File: src/rtl/async_fifo_wr_ctrl_if.sv
// async_fifo_wr_ctrl_if: write-side push/flag bundle between the FIFO user and the write controller
interface async_fifo_wr_ctrl_if #(parameter int ADDR_W = 4);
    logic              winc;
    logic [ADDR_W:0]   rgray_sync;
    logic              clr_ovf;
    logic              wen;
    logic [ADDR_W-1:0] waddr;
    logic [ADDR_W:0]   wgray;
    logic              full;
    logic              almost_full;
    logic [ADDR_W:0]   wlevel;
    logic              overflow;
    modport master (
        output winc, rgray_sync, clr_ovf,
        input  wen, waddr, wgray, full, almost_full, wlevel, overflow
    );
    modport slave (
        input  winc, rgray_sync, clr_ovf,
        output wen, waddr, wgray, full, almost_full, wlevel, overflow
    );
endinterface

File: src/rtl/async_fifo_wr_ctrl.sv
// async_fifo_wr_ctrl: write-pointer sequencer with full/almost-full, level and sticky overflow
module async_fifo_wr_ctrl #(
    parameter int ADDR_W       = 4,
    parameter int AFULL_THRESH = 12
) (
    input  logic                 clk,
    input  logic                 rst_n,
    async_fifo_wr_ctrl_if.slave  bus
);
    localparam logic [ADDR_W:0] AF = AFULL_THRESH[ADDR_W:0];
    logic [ADDR_W:0] r_wbin, r_wgray, r_wlevel;
    logic            r_full, r_afull, r_ovf;
    logic            w_wen;
    logic [ADDR_W:0] w_wbin_next, w_wgray_next, w_rbin, w_level_next, w_full_gray;
    assign w_wen        = bus.winc & ~r_full;
    assign w_wbin_next  = r_wbin + {{ADDR_W{1'b0}}, w_wen};
    assign w_wgray_next = w_wbin_next ^ (w_wbin_next >> 1);
    // Each binary bit is the XOR of all Gray bits at or above it
    for (genvar i = 0; i <= ADDR_W; i++) begin : g_g2b
        assign w_rbin[i] = ^bus.rgray_sync[ADDR_W:i];
    end
    assign w_full_gray  = {~bus.rgray_sync[ADDR_W:ADDR_W-1], bus.rgray_sync[ADDR_W-2:0]};
    assign w_level_next = w_wbin_next - w_rbin;
    always_ff @(posedge clk or negedge rst_n) begin
        if (!rst_n) begin
            r_wbin   <= '0;
            r_wgray  <= '0;
            r_wlevel <= '0;
            r_full   <= 1'b0;
            r_afull  <= 1'b0;
            r_ovf    <= 1'b0;
        end else begin
            r_wbin   <= w_wbin_next;
            r_wgray  <= w_wgray_next;
            r_wlevel <= w_level_next;
            r_full   <= w_wgray_next == w_full_gray;
            r_afull  <= w_level_next >= AF;
            r_ovf    <= (bus.winc & r_full) | (r_ovf & ~bus.clr_ovf);
        end
    end
    assign bus.wen         = w_wen;
    assign bus.waddr       = r_wbin[ADDR_W-1:0];
    assign bus.wgray       = r_wgray;
    assign bus.full        = r_full;
    assign bus.almost_full = r_afull;
    assign bus.wlevel      = r_wlevel;
    assign bus.overflow    = r_ovf;
endmodule
File: src/flat_wrapper.sv
// flat-port wrapper written by rule: the top's interface ports become plain ports
module async_fifo_wr_ctrl_flat 
#(
    parameter int ADDR_W       = 4,
    parameter int AFULL_THRESH = 12
)
  (clk, rst_n, bus_winc, bus_rgray_sync, bus_clr_ovf, bus_wen, bus_waddr, bus_wgray, bus_full, bus_almost_full, bus_wlevel, bus_overflow);
  async_fifo_wr_ctrl_if #(.ADDR_W(ADDR_W)) bus_i ();
  input  logic clk;
  input  logic rst_n;
  input wire logic [$bits(bus_i.winc)-1:0] bus_winc;
  input wire logic [$bits(bus_i.rgray_sync)-1:0] bus_rgray_sync;
  input wire logic [$bits(bus_i.clr_ovf)-1:0] bus_clr_ovf;
  output wire logic [$bits(bus_i.wen)-1:0] bus_wen;
  output wire logic [$bits(bus_i.waddr)-1:0] bus_waddr;
  output wire logic [$bits(bus_i.wgray)-1:0] bus_wgray;
  output wire logic [$bits(bus_i.full)-1:0] bus_full;
  output wire logic [$bits(bus_i.almost_full)-1:0] bus_almost_full;
  output wire logic [$bits(bus_i.wlevel)-1:0] bus_wlevel;
  output wire logic [$bits(bus_i.overflow)-1:0] bus_overflow;
  assign bus_i.winc = bus_winc;
  assign bus_i.rgray_sync = bus_rgray_sync;
  assign bus_i.clr_ovf = bus_clr_ovf;
  assign bus_wen = bus_i.wen;
  assign bus_waddr = bus_i.waddr;
  assign bus_wgray = bus_i.wgray;
  assign bus_full = bus_i.full;
  assign bus_almost_full = bus_i.almost_full;
  assign bus_wlevel = bus_i.wlevel;
  assign bus_overflow = bus_i.overflow;
  async_fifo_wr_ctrl #(.ADDR_W(ADDR_W), .AFULL_THRESH(AFULL_THRESH)) u_core (.clk(clk), .rst_n(rst_n), .bus(bus_i));
endmodule
File: config.mk
export PLATFORM = asap7
export DESIGN_NAME = async_fifo_wr_ctrl_flat
export DESIGN_NICKNAME = d
export VERILOG_FILES = /design/src/rtl/async_fifo_wr_ctrl_if.sv /design/src/rtl/async_fifo_wr_ctrl.sv /design/src/flat_wrapper.sv
export SDC_FILE = /design/constraint.sdc
export NUM_CORES = 1
export LEC_CHECK = 0
export ABC_AREA = 1
export BUFFER_PORTS_ARGS = -buffer_cell BUFx2_ASAP7_75t_R
export CAP_MARGIN = 20
export CORE_ASPECT_RATIO = 1.1
export CORE_UTILIZATION = 40
export CORNER = TC
export CTS_CLUSTER_SIZE = 12
export DETAILED_ROUTE_END_ITERATION = 10
export GPL_TIMING_DRIVEN = 0
export HOLD_SLACK_MARGIN = 6.0
export PLACE_DENSITY = 0.72
export SLEW_MARGIN = 20
export SYNTH_ARGS = -nofsm -noshare
export SYNTH_HDL_FRONTEND = slang
export SYNTH_SLANG_ARGS = --single-unit
File: constraint.sdc
# times in ps, capacitances in fF
create_clock -name clk -period 454 [get_ports clk]
set_input_delay 68.1 -clock clk [delete_from_list [all_inputs] [get_ports clk]]
set_output_delay 68.1 -clock clk [all_outputs]
set_load 2 [all_outputs]
==> metrics.cfg, run 1 <==
[outcome]
status = finished clean

[hold_path]
min_path_type = input pin to async pin

[setup_path]
r2r_setup_slack_ps = 90
critical_path_required_ps = 483
endpoint_kind = flip-flop
path_class = input pin to flip-flop
cp_max_fo = 4
cp.arrival_ps = 415
startpoint_type = input pin
startpoint = bus_rgray_sync[4]
r2r-start = u_core.bus.full

[route]
via_per_inst = 4.65
wl_per_cell_um = 1.21
vias = 944
drt_iter0_drc = 21
routed_wl_um = 246
firstDrtPassIters = 2
drtAntennaViolNets = 0
drc = 0

[floorplan]
dieArea_um2 = 70.7
io_pins = 27
die_h_um = 8.72
start_util = 0.419
dieWidth_um = 8.11
placementRows = 24
core_area_um2 = 39.2

[sta]
drv_slew = 0
finalHoldViolations = 0
min_period_over_period = 0.849
tns_ps = 0
finalSetupViolCount = 0
skew_ps = 2.40
rsz0062_at_grt = false
tightest_slew_ps = 79.1
period_needed_ps = 385
max_slew_margin = 0.753
fmaxAchievable_mhz = 2590
finalWorstSetupSlack_ps = 68.6

[clocking]
htreeDepth = 1
cts_tree = done
cts_setup_buffers = 0
clkTransAtPathRegs_ps = 33
root_buffer = BUFx2
cts.repair.resized = 0
cts_buffers = 3
clock_sinks = 17
worstSkewPairLatency_ps = 45
hold_buffers = 0
cts_max_path_buffers = 2

[grt]
grt_overflow = 0
grt_max_degree = 18
grt_pass1_vias = 1025
grt_pass1_wl_um = 435
track_usage = 0.0475

[synthesis]
ys_ff_latch = 17
seq_area_frac_synth = 0.392
ys_warn_count = 1
syn_inst = 109
netlist_area_um2 = 16.4
synth_area_per_cell_um2 = 0.151
ys_types = 24

[placement]
pre_cts_ws_ps = 16.4
io_buffers = 26
place_congestion = 0.487
dp_hpwl_um = 213

[pwr]
ir_drop_mv = 2.99
p_leak_nw = 12.1
power_density_nw_per_um2 = 16100

[run]
max-cap-violations = 0

[cells_and_area]
most-common-layout-cells = BUFx2 (29), INVx1 (24), DFFASRHQNx1 (17), TIEHIx1 (17)
layout-drive-gt1-share = 0.394
nets = 167
final_common_cell = BUFx2
syn_to_final_growth_pct = 26.9
antenna_cells = 0

-- per-layer routing --
layer | global-route usage | vias up | wire length [um]
M4 | 0.0226 | 9 | 23
M2 | 0.0933 | 523 | 90
M5 | 0.0195 | 0 | 9
M1 | - | 379 | -
M6 | 0 | 0 | 0
M3 | 0.0969 | 33 | 123
M7 | 0 | - | 0
-- worst max-delay path: stages --
cell	delay, ps
BUFx2	21
XOR2x1	32
XOR2x2	39
XOR2x1	30
XOR2x2	40
OAI21x1	15
FAx1	39
INVx1	23
FAx1	54
INVx1	19
OAI21x1	17
NAND2x2	14
-- cell type report --
class	count	area (um2)
Fill cell	202	18.3
Clock buffer	4	0.423
Inverter	30	1.41
Sequential cell	17	6.44
Buffer	1	0.0875
Multi-Input combinational cell	60	8.44
Tap cell	48	1.40
Timing Repair Buffer	26	1.90
Tie cell	17	0.744
-- cell usage after synthesis --
| master | count | area [um2] |
|---|---|---|
| AO22x1 | 1 | 0.131 |
| NOR2x2 | 4 | 0.583 |
| OAI21x1 | 8 | 0.933 |
| NAND3x1 | 1 | 0.160 |
| NOR3x1 | 2 | 0.321 |
| INVx1 | 24 | 1.05 |
| FAx1 | 2 | 0.408 |
| XNOR2x2 | 1 | 0.160 |
| AND2x4 | 1 | 0.146 |
| AOI21x1 | 6 | 0.700 |
| OR2x2 | 2 | 0.175 |
| NOR2x1 | 6 | 0.525 |
| INVx3 | 1 | 0.0729 |
| XOR2x1 | 4 | 0.700 |
| NAND3x2 | 2 | 0.583 |
| INVx2 | 5 | 0.292 |
| NAND2x1 | 6 | 0.525 |
| BUFx3 | 1 | 0.0875 |
| AND2x2 | 1 | 0.0875 |
| NOR3x2 | 2 | 0.583 |
| NAND2x2 | 3 | 0.437 |
| DFFASRHQNx1 | 17 | 6.44 |
| TIEHIx1 | 1 | 0.0437 |
| XOR2x2 | 8 | 1.28 |
-- cell families (layout without fill, tap and decap cells) --
| kind of cell | after synthesis | count (layout) | share of synthesized area |
|---|---|---|---|
| fa+ha+maj | 2 | 2 | 0.0248 |
| compound gates | 15 | 15 | 0.107 |
| simple gates | 30 | 30 | 0.251 |
| xor+xnor | 13 | 13 | 0.130 |
| other cells | 1 | 17 | 0.00266 |
| buf+inv | 31 | 61 | 0.0914 |
| flops | 17 | 17 | 0.392 |
-- path summary, 6_finish.rpt --
kind / end / cells past startpoint
worst max-delay path: u_core.bus.almost_full / 12
worst min-delay path: u_core.bus.wlevel[1] / 1
worst max register to register: u_core.bus.almost_full / 10
worst min register to register: u_core.bus.overflow / 2
max in group asynchronous: u_core.r_wbin[4] / 1
min in group clk: u_core.bus.overflow / 3
-- state kept, by name, indices dropped and copies added (netlist names) --
| register | flops |
|---|---|
| u_core.bus.wlevel | 5 |
| u_core.bus.almost_full | 1 |
| u_core.bus.wgray | 4 |
| u_core.bus.overflow | 1 |
| u_core.r_wbin | 5 |
| u_core.bus.full | 1 |
-- where the power goes --
| group | total (mW) | switching, mW | internal [mW] |
|---|---|---|---|
| registers | 0.0943 | 0.0168 | 0.0774 |
| clock network | 0.0307 | 0.0146 | 0.0160 |
| logic | 0.210 | 0.120 | 0.0900 |
-- per-stage QoR --
| step | cells | cell area [um2] | hold slack, ps | utilization | total power [mW] |
|---|---|---|---|---|---|
| final | 203 | 20.8 | 24.3 | 0.532 | 0.335 |
| after detailed placement | 199 | 20.4 | 68.1 | 0.521 | 0.310 |
| after global routing | 203 | 20.8 | 25.4 | 0.532 | 0.350 |
| after CTS | 203 | 20.8 | 25.1 | 0.532 | 0.339 |
| after global placement | 199 | 20.4 | 68.2 | 0.521 | 0.307 |
| after floorplan | 125 | 17.1 | 46.9 | - | 0.270 |
Power figures use the tool's default switching activity.
==> run 2, diff against run 1 <==
==> constraint.sdc (replaced) <==
# times in ps, capacitances in fF
create_clock -name clk -period 393 [get_ports clk]
set_input_delay 58.95 -clock clk [delete_from_list [all_inputs] [get_ports clk]]
set_output_delay 58.95 -clock clk [all_outputs]
set_load 2 [all_outputs]
==> run 2 against run 1 <==
- non-clock buffer count is 2 higher
- flip-flop and latch count unchanged
- die area unchanged
- highest routed layer unchanged
- combinational power rose by 18%
==> metrics.cfg, run 2 (same netlist as run 1, synthesis figures left out) <==
[placement]
place_congestion = 0.487  ; unchanged
place_area_um2 = 20.4  ; unchanged
dp_hpwl_um = 213  ; unchanged
io_buffers = 26  ; unchanged

[cells_and_area]
layout-drive-gt1-share = 0.401  ; +0.00773
antenna_cells = 0  ; unchanged
postLayoutCellArea_um2 = 21.0  ; +0.84%
nets = 169  ; +1.2%
syn_to_final_growth_pct = 27.9
most-common-layout-cells = BUFx2 (29), INVx1 (24), DFFASRHQNx1 (17), TIEHIx1 (17)
final_common_cell = BUFx2

[setup_path]
crit_chain = BUFx2 -> XOR2x1 -> XOR2x2 -> XOR2x1 -> XOR2x2 -> OAI21x1 -> FAx1 -> INVx1 -> FAx1 -> INVx1 -> OAI21x1 -> NAND2x2
slowest_stage = FAx1
cp_max_fo = 4  ; unchanged
endpoint_kind = flip-flop
cp.arrival_ps = 400  ; -15 ps
path_class = input pin to flip-flop
startpoint_type = input pin
critical_path_required_ps = 422  ; -62 ps
critical_path.max_stage_delay_ps = 53  ; about the same

[grt]
grt_pass1_vias = 1025  ; unchanged
grt_pass1_wl_um = 435  ; unchanged
track_usage = 0.0475  ; unchanged
grt_overflow = 0  ; unchanged
grt_max_degree = 18  ; unchanged

[sta]
tightest_slew_ps = 79.1  ; +0.00102 ps
min_period_over_period = 0.945
finalSetupViolCount = 0  ; unchanged
period_needed_ps = 372
finalHoldViolations = 0  ; unchanged
drv_slew = 0  ; unchanged
fmaxAchievable_mhz = 2690
rsz0062_at_grt = false
skew_ps = 2.47  ; +0.0633 ps
max_slew_margin = 0.753  ; about the same

[floorplan]
dieWidth_um = 8.11  ; unchanged
io_pins = 27  ; unchanged
dieArea_um2 = 70.7  ; unchanged
die_h_um = 8.72  ; unchanged
placementRows = 24  ; unchanged
start_util = 0.419  ; unchanged
core_area_um2 = 39.2  ; unchanged

[clocking]
htreeDepth = 1  ; unchanged
clkTransAtPathRegs_ps = 32  ; about the same
worstSkewPairLatency_ps = 44  ; about the same
cts_tree = done
root_buffer = BUFx2
clock_sinks = 17  ; unchanged
cts_buffers = 3  ; unchanged
cts_max_path_buffers = 2  ; unchanged

[route]
wl_m2_um = 88  ; -2.2%
m3WireLength_um = 122  ; -0.81%
drtAntennaViolNets = 0  ; unchanged
maxUsedRoutingLayer = M5
drt_iter0_drc = 21  ; unchanged
routed_wl_um = 246  ; unchanged
via_per_inst = 4.68  ; +0.60%
drc = 0  ; unchanged
vias = 959  ; +1.6%
wl_per_cell_um = 1.20  ; -0.98%
wl_m4_um = 24  ; +4.3%
firstDrtPassIters = 2  ; unchanged

[pwr]
p_leak_nw = 12.4  ; +1.9%
power_density_nw_per_um2 = 18700  ; +16%
ir_drop_mv = 3.45  ; +16%
finalPower_mw = 0.392  ; +17%

[outcome]
status = finished clean

[run]
max-cap-violations = 0  ; unchanged

[hold_path]
min_path_type = input pin to async pin

-- run 2: worst max-delay path: cells and delay by family --
family,cells,cell delay [ps]
compound gates,2,33
xor+xnor,4,141
fa+ha+maj,2,89
buf+inv,3,62
simple gates,1,14
-- run 2: what timing repair did --
item / in CTS / in global routing
setup buffers: 0 / 2
gates resized for setup: 0 / 0
setup endpoints to repair: 0 / 1
hold buffers: 0 / 0
-- run 2: worst paths after layout --
kind	from	end	slack, ps	cells after the start
setup reg to reg	u_core.bus.full	u_core.bus.almost_full	38	10
min in group clk	bus_clr_ovf	u_core.bus.overflow	35	3
setup / recovery	bus_rgray_sync[4]	u_core.bus.almost_full	21	12
hold reg to reg	u_core.bus.overflow	u_core.bus.overflow	67	2
hold / removal	rst_n	u_core.bus.wlevel[1]	16	1
max in group asynchronous	rst_n	u_core.r_wbin[4]	354	1
-- run 2: metal layers --
metal | GRT usage | up-vias
M7 | 0 | -
M6 | 0 | 0
M5 | 0.0195 | 0
M4 | 0.0226 | 12
M3 | 0.0969 | 40
M2 | 0.0933 | 524
M1 | - | 383
-- run 2: final cells by class --
type	instances	area, um2
buffer	1	0.0875
clock buffer	4	0.423
timing repair buffer	28	2.07
tap	48	1.40
tie	17	0.744
multi-input combinational	60	8.44
fill	204	18.2
inverter	30	1.41
sequential	17	6.44
-- run 2: through the flow --
step | setup WS, ps | cells | TNS [ps] | hold WS, ps | utilization
6_report | 21.4 | 205 | 0 | 15.5 | 0.536
5_1_grt | 2.72 | 205 | 0 | 16.2 | 0.536
4_1_cts | 15.3 | 203 | 0 | 15.9 | 0.532
3_5_place_dp | -35.5 | 199 | -66.1 | 68.1 | 0.521
3_3_place_gp | -32.4 | 199 | -54.4 | 68.2 | 0.521
2_1_floorplan | 5.84 | 125 | 0 | 37.8 | -
-- run 2: report_power, final --
group	switching, mW	internal [mW]	leakage [nW]
clock	0.0166	0.0185	0.512
sequential	0.0195	0.0895	3.01
combinational	0.140	0.108	8.84
==> run 3, diff against run 2 <==
--- a/config.mk
+++ b/config.mk
@@ -9,13 +9,13 @@
 export BUFFER_PORTS_ARGS = -buffer_cell BUFx2_ASAP7_75t_R
 export CAP_MARGIN = 20
 export CORE_ASPECT_RATIO = 1.1
-export CORE_UTILIZATION = 40
+export CORE_UTILIZATION = 25
 export CORNER = TC
 export CTS_CLUSTER_SIZE = 12
 export DETAILED_ROUTE_END_ITERATION = 10
 export GPL_TIMING_DRIVEN = 0
 export HOLD_SLACK_MARGIN = 6.0
-export PLACE_DENSITY = 0.72
+export PLACE_DENSITY = 0.53
 export SLEW_MARGIN = 20
 export SYNTH_ARGS = -nofsm -noshare
 export SYNTH_HDL_FRONTEND = slang
==> run 3 against run 2 <==
- clock skew is 1.0 ps higher
- non-clock buffer count stayed put
- flip-flop and latch count stayed put
- core utilization is 20 points lower
- final area is 1.3% higher
- via count is 3.0% lower
- clock power is 25% lower
- hold slack better by 0.64 ps
- wire length is 2.8% lower
- largest cell class unchanged
==> metrics.cfg, run 3 (same netlist as run 1, synthesis figures left out) <==
[grt]
grt_overflow = 0  ; unchanged
grt_pass1_vias = 952  ; -7.1%
grt_pass1_wl_um = 420  ; -3.4%
track_usage = 0.0326  ; -0.0149
grt_max_degree = 18  ; unchanged

[floorplan]
io_pins = 27  ; unchanged
dieWidth_um = 9.73  ; +20%
core_area_um2 = 64.2  ; +64%
start_util = 0.256  ; -0.163
dieArea_um2 = 102  ; +44%
placementRows = 31  ; +29%
die_h_um = 10.5  ; +20%

[cells_and_area]
antenna_cells = 0  ; unchanged
final_common_cell = BUFx2
layout-drive-gt1-share = 0.401  ; unchanged
nets = 169  ; unchanged
regArea_um2 = 6.44  ; unchanged
multi_input_area_um2 = 8.44  ; unchanged
fillers = 322  ; +58%
post-route-util = 0.332  ; -0.205
most-common-layout-cells = BUFx2 (30), INVx1 (24), DFFASRHQNx1 (17), TIEHIx1 (17)
syn_to_final_growth_pct = 29.6
postLayoutCellArea_um2 = 21.3  ; +1.3%

[sta]
finalWorstSetupSlack_ps = 19.2  ; -2.27 ps
min_period_over_period = 0.951  ; +0.00578
skew_ps = 3.47  ; +1.00 ps
fmaxAchievable_mhz = 2680  ; -0.61%
period_needed_ps = 374  ; +2.27 ps
tightest_slew_ps = 79.4  ; +0.316 ps
finalSetupViolCount = 0  ; unchanged
fin_hold_ws_ps = 16.1  ; +0.643 ps
finalHoldViolations = 0  ; unchanged
max_slew_margin = 0.752  ; -0.000988
rsz0062_at_grt = false
drv_slew = 0  ; unchanged
tns_ps = 0  ; unchanged

[setup_path]
r2r_end = u_core.bus.almost_full
path_class = input pin to flip-flop
startpoint = bus_rgray_sync[4]
critical_path_required_ps = 420  ; about the same
startpoint_type = input pin
r2r_setup_slack_ps = 39  ; about the same
cp_max_fo = 4  ; unchanged
r2r-start = u_core.r_wbin[0]
worstSetupEndpoint = u_core.bus.almost_full
reg2reg_depth = 10  ; unchanged
cp.arrival_ps = 401  ; about the same
endpoint_kind = flip-flop

[placement]
io_buffers = 26  ; unchanged
dp_hpwl_um = 214  ; +0.56%
place_area_um2 = 20.8  ; +2.0%
place_congestion = 0.480  ; -1.4%
pre_cts_ws_ps = -41.2  ; -5.70 ps

[pwr]
p_sw_frac = 0.455  ; +0.00608
clockPowerShare = 0.069  ; -0.020
power_density_nw_per_um2 = 17900  ; -3.9%
switchingPower_mw = 0.174  ; -1.4%
ir_drop_mv = 2.68  ; -22%
p_leak_nw = 12.1  ; -1.9%
pwr-share-comb = 0.646  ; +0.013
p_int_mw = 0.208  ; -3.7%
seq_power_share = 0.285  ; +0.007

[route]
vias = 930  ; -3.0%
drtAntennaViolNets = 0  ; unchanged
routed_wl_um = 239  ; -2.8%
wl_per_cell_um = 1.09  ; -9.1%
via_per_inst = 4.25  ; -9.2%
drt_iter0_drc = 10  ; -52%
firstDrtPassIters = 3  ; +1
drc = 0  ; unchanged

[clocking]
htreeDepth = 1  ; unchanged
clock_sinks = 17  ; unchanged
cts_tree = done
cts_buffers = 3  ; unchanged
worstSkewPairLatency_ps = 44  ; about the same
cts_max_path_buffers = 2  ; unchanged
clkTransAtPathRegs_ps = 29  ; -3 ps
cts.repair.resized = 0  ; unchanged
root_buffer = BUFx2

[outcome]
status = finished clean

[run]
max-cap-violations = 0  ; unchanged

[hold_path]
min_path_type = input pin to async pin

-- run 3: cell count changes in the layout (fill, tap and decap cells not counted) --
cell,before,now
BUFx10,1,0
BUFx2,29,30
-- run 3: how the worst min path moves through the flow --
stage	cells past startpoint	slack, ps	startpoint	to
after CTS	1	17	rst_n	u_core.bus.wlevel[3]
after detailed placement	2	68	u_core.bus.overflow	u_core.bus.overflow
after global routing	1	16	rst_n	u_core.bus.wlevel[3]
after floorplan	0	38	rst_n	u_core.bus.almost_full
after global placement	2	68	u_core.bus.overflow	u_core.bus.overflow
final	1	16	rst_n	u_core.bus.wlevel[3]
-- run 3: power by group through the flow --
stage	sequential (mW)	clock (mW)	combinational, mW
global route	0.110	0.0285	0.262
detailed placement	0.111	0	0.246
finish	0.109	0.0263	0.247
global placement	0.111	0	0.245
CTS	0.109	0.0273	0.247
floorplan	0.110	0	0.202
-- run 3: repair_timing --
item                                   4_1_cts  5_1_grt
endpoints found under the hold margin        0        0
hold buffers                                 0        0
setup buffers                                0        2
setup endpoints to repair                    0        1
-- run 3: through the flow --
step,cells,total power [mW]
after detailed placement,213,0.357
final,219,0.382
after global routing,219,0.401
after global placement,213,0.356
after floorplan,125,0.311
after CTS,217,0.383
-- run 3: worst max-delay path: stages --
cell     delay, ps
BUFx2           21
XOR2x1          32
XOR2x2          40
XOR2x1          30
XOR2x2          41
OAI21x1         16
FAx1            35
INVx1           21
FAx1            53
INVx1           19
OAI21x1         17
NAND2x2         14
-- run 3: cell type report --
cell class / count / share of cell area
Multi-Input combinational cell: 60 / 0.396
Sequential cell: 17 / 0.303
Timing Repair Buffer: 28 / 0.0972
Tap cell: 62 / 0.0849
Inverter: 30 / 0.0664
Tie cell: 17 / 0.0349
Clock buffer: 4 / 0.0137
Buffer: 1 / 0.00411
-- run 3: per-layer routing --
metal,up-vias,global-route usage,routed length [um]
M1,382,-,-
M2,502,0.0715,101
M7,-,0,0
M3,33,0.0580,108
M6,0,0,0
M5,0,0.0216,14
M4,13,0.0102,14
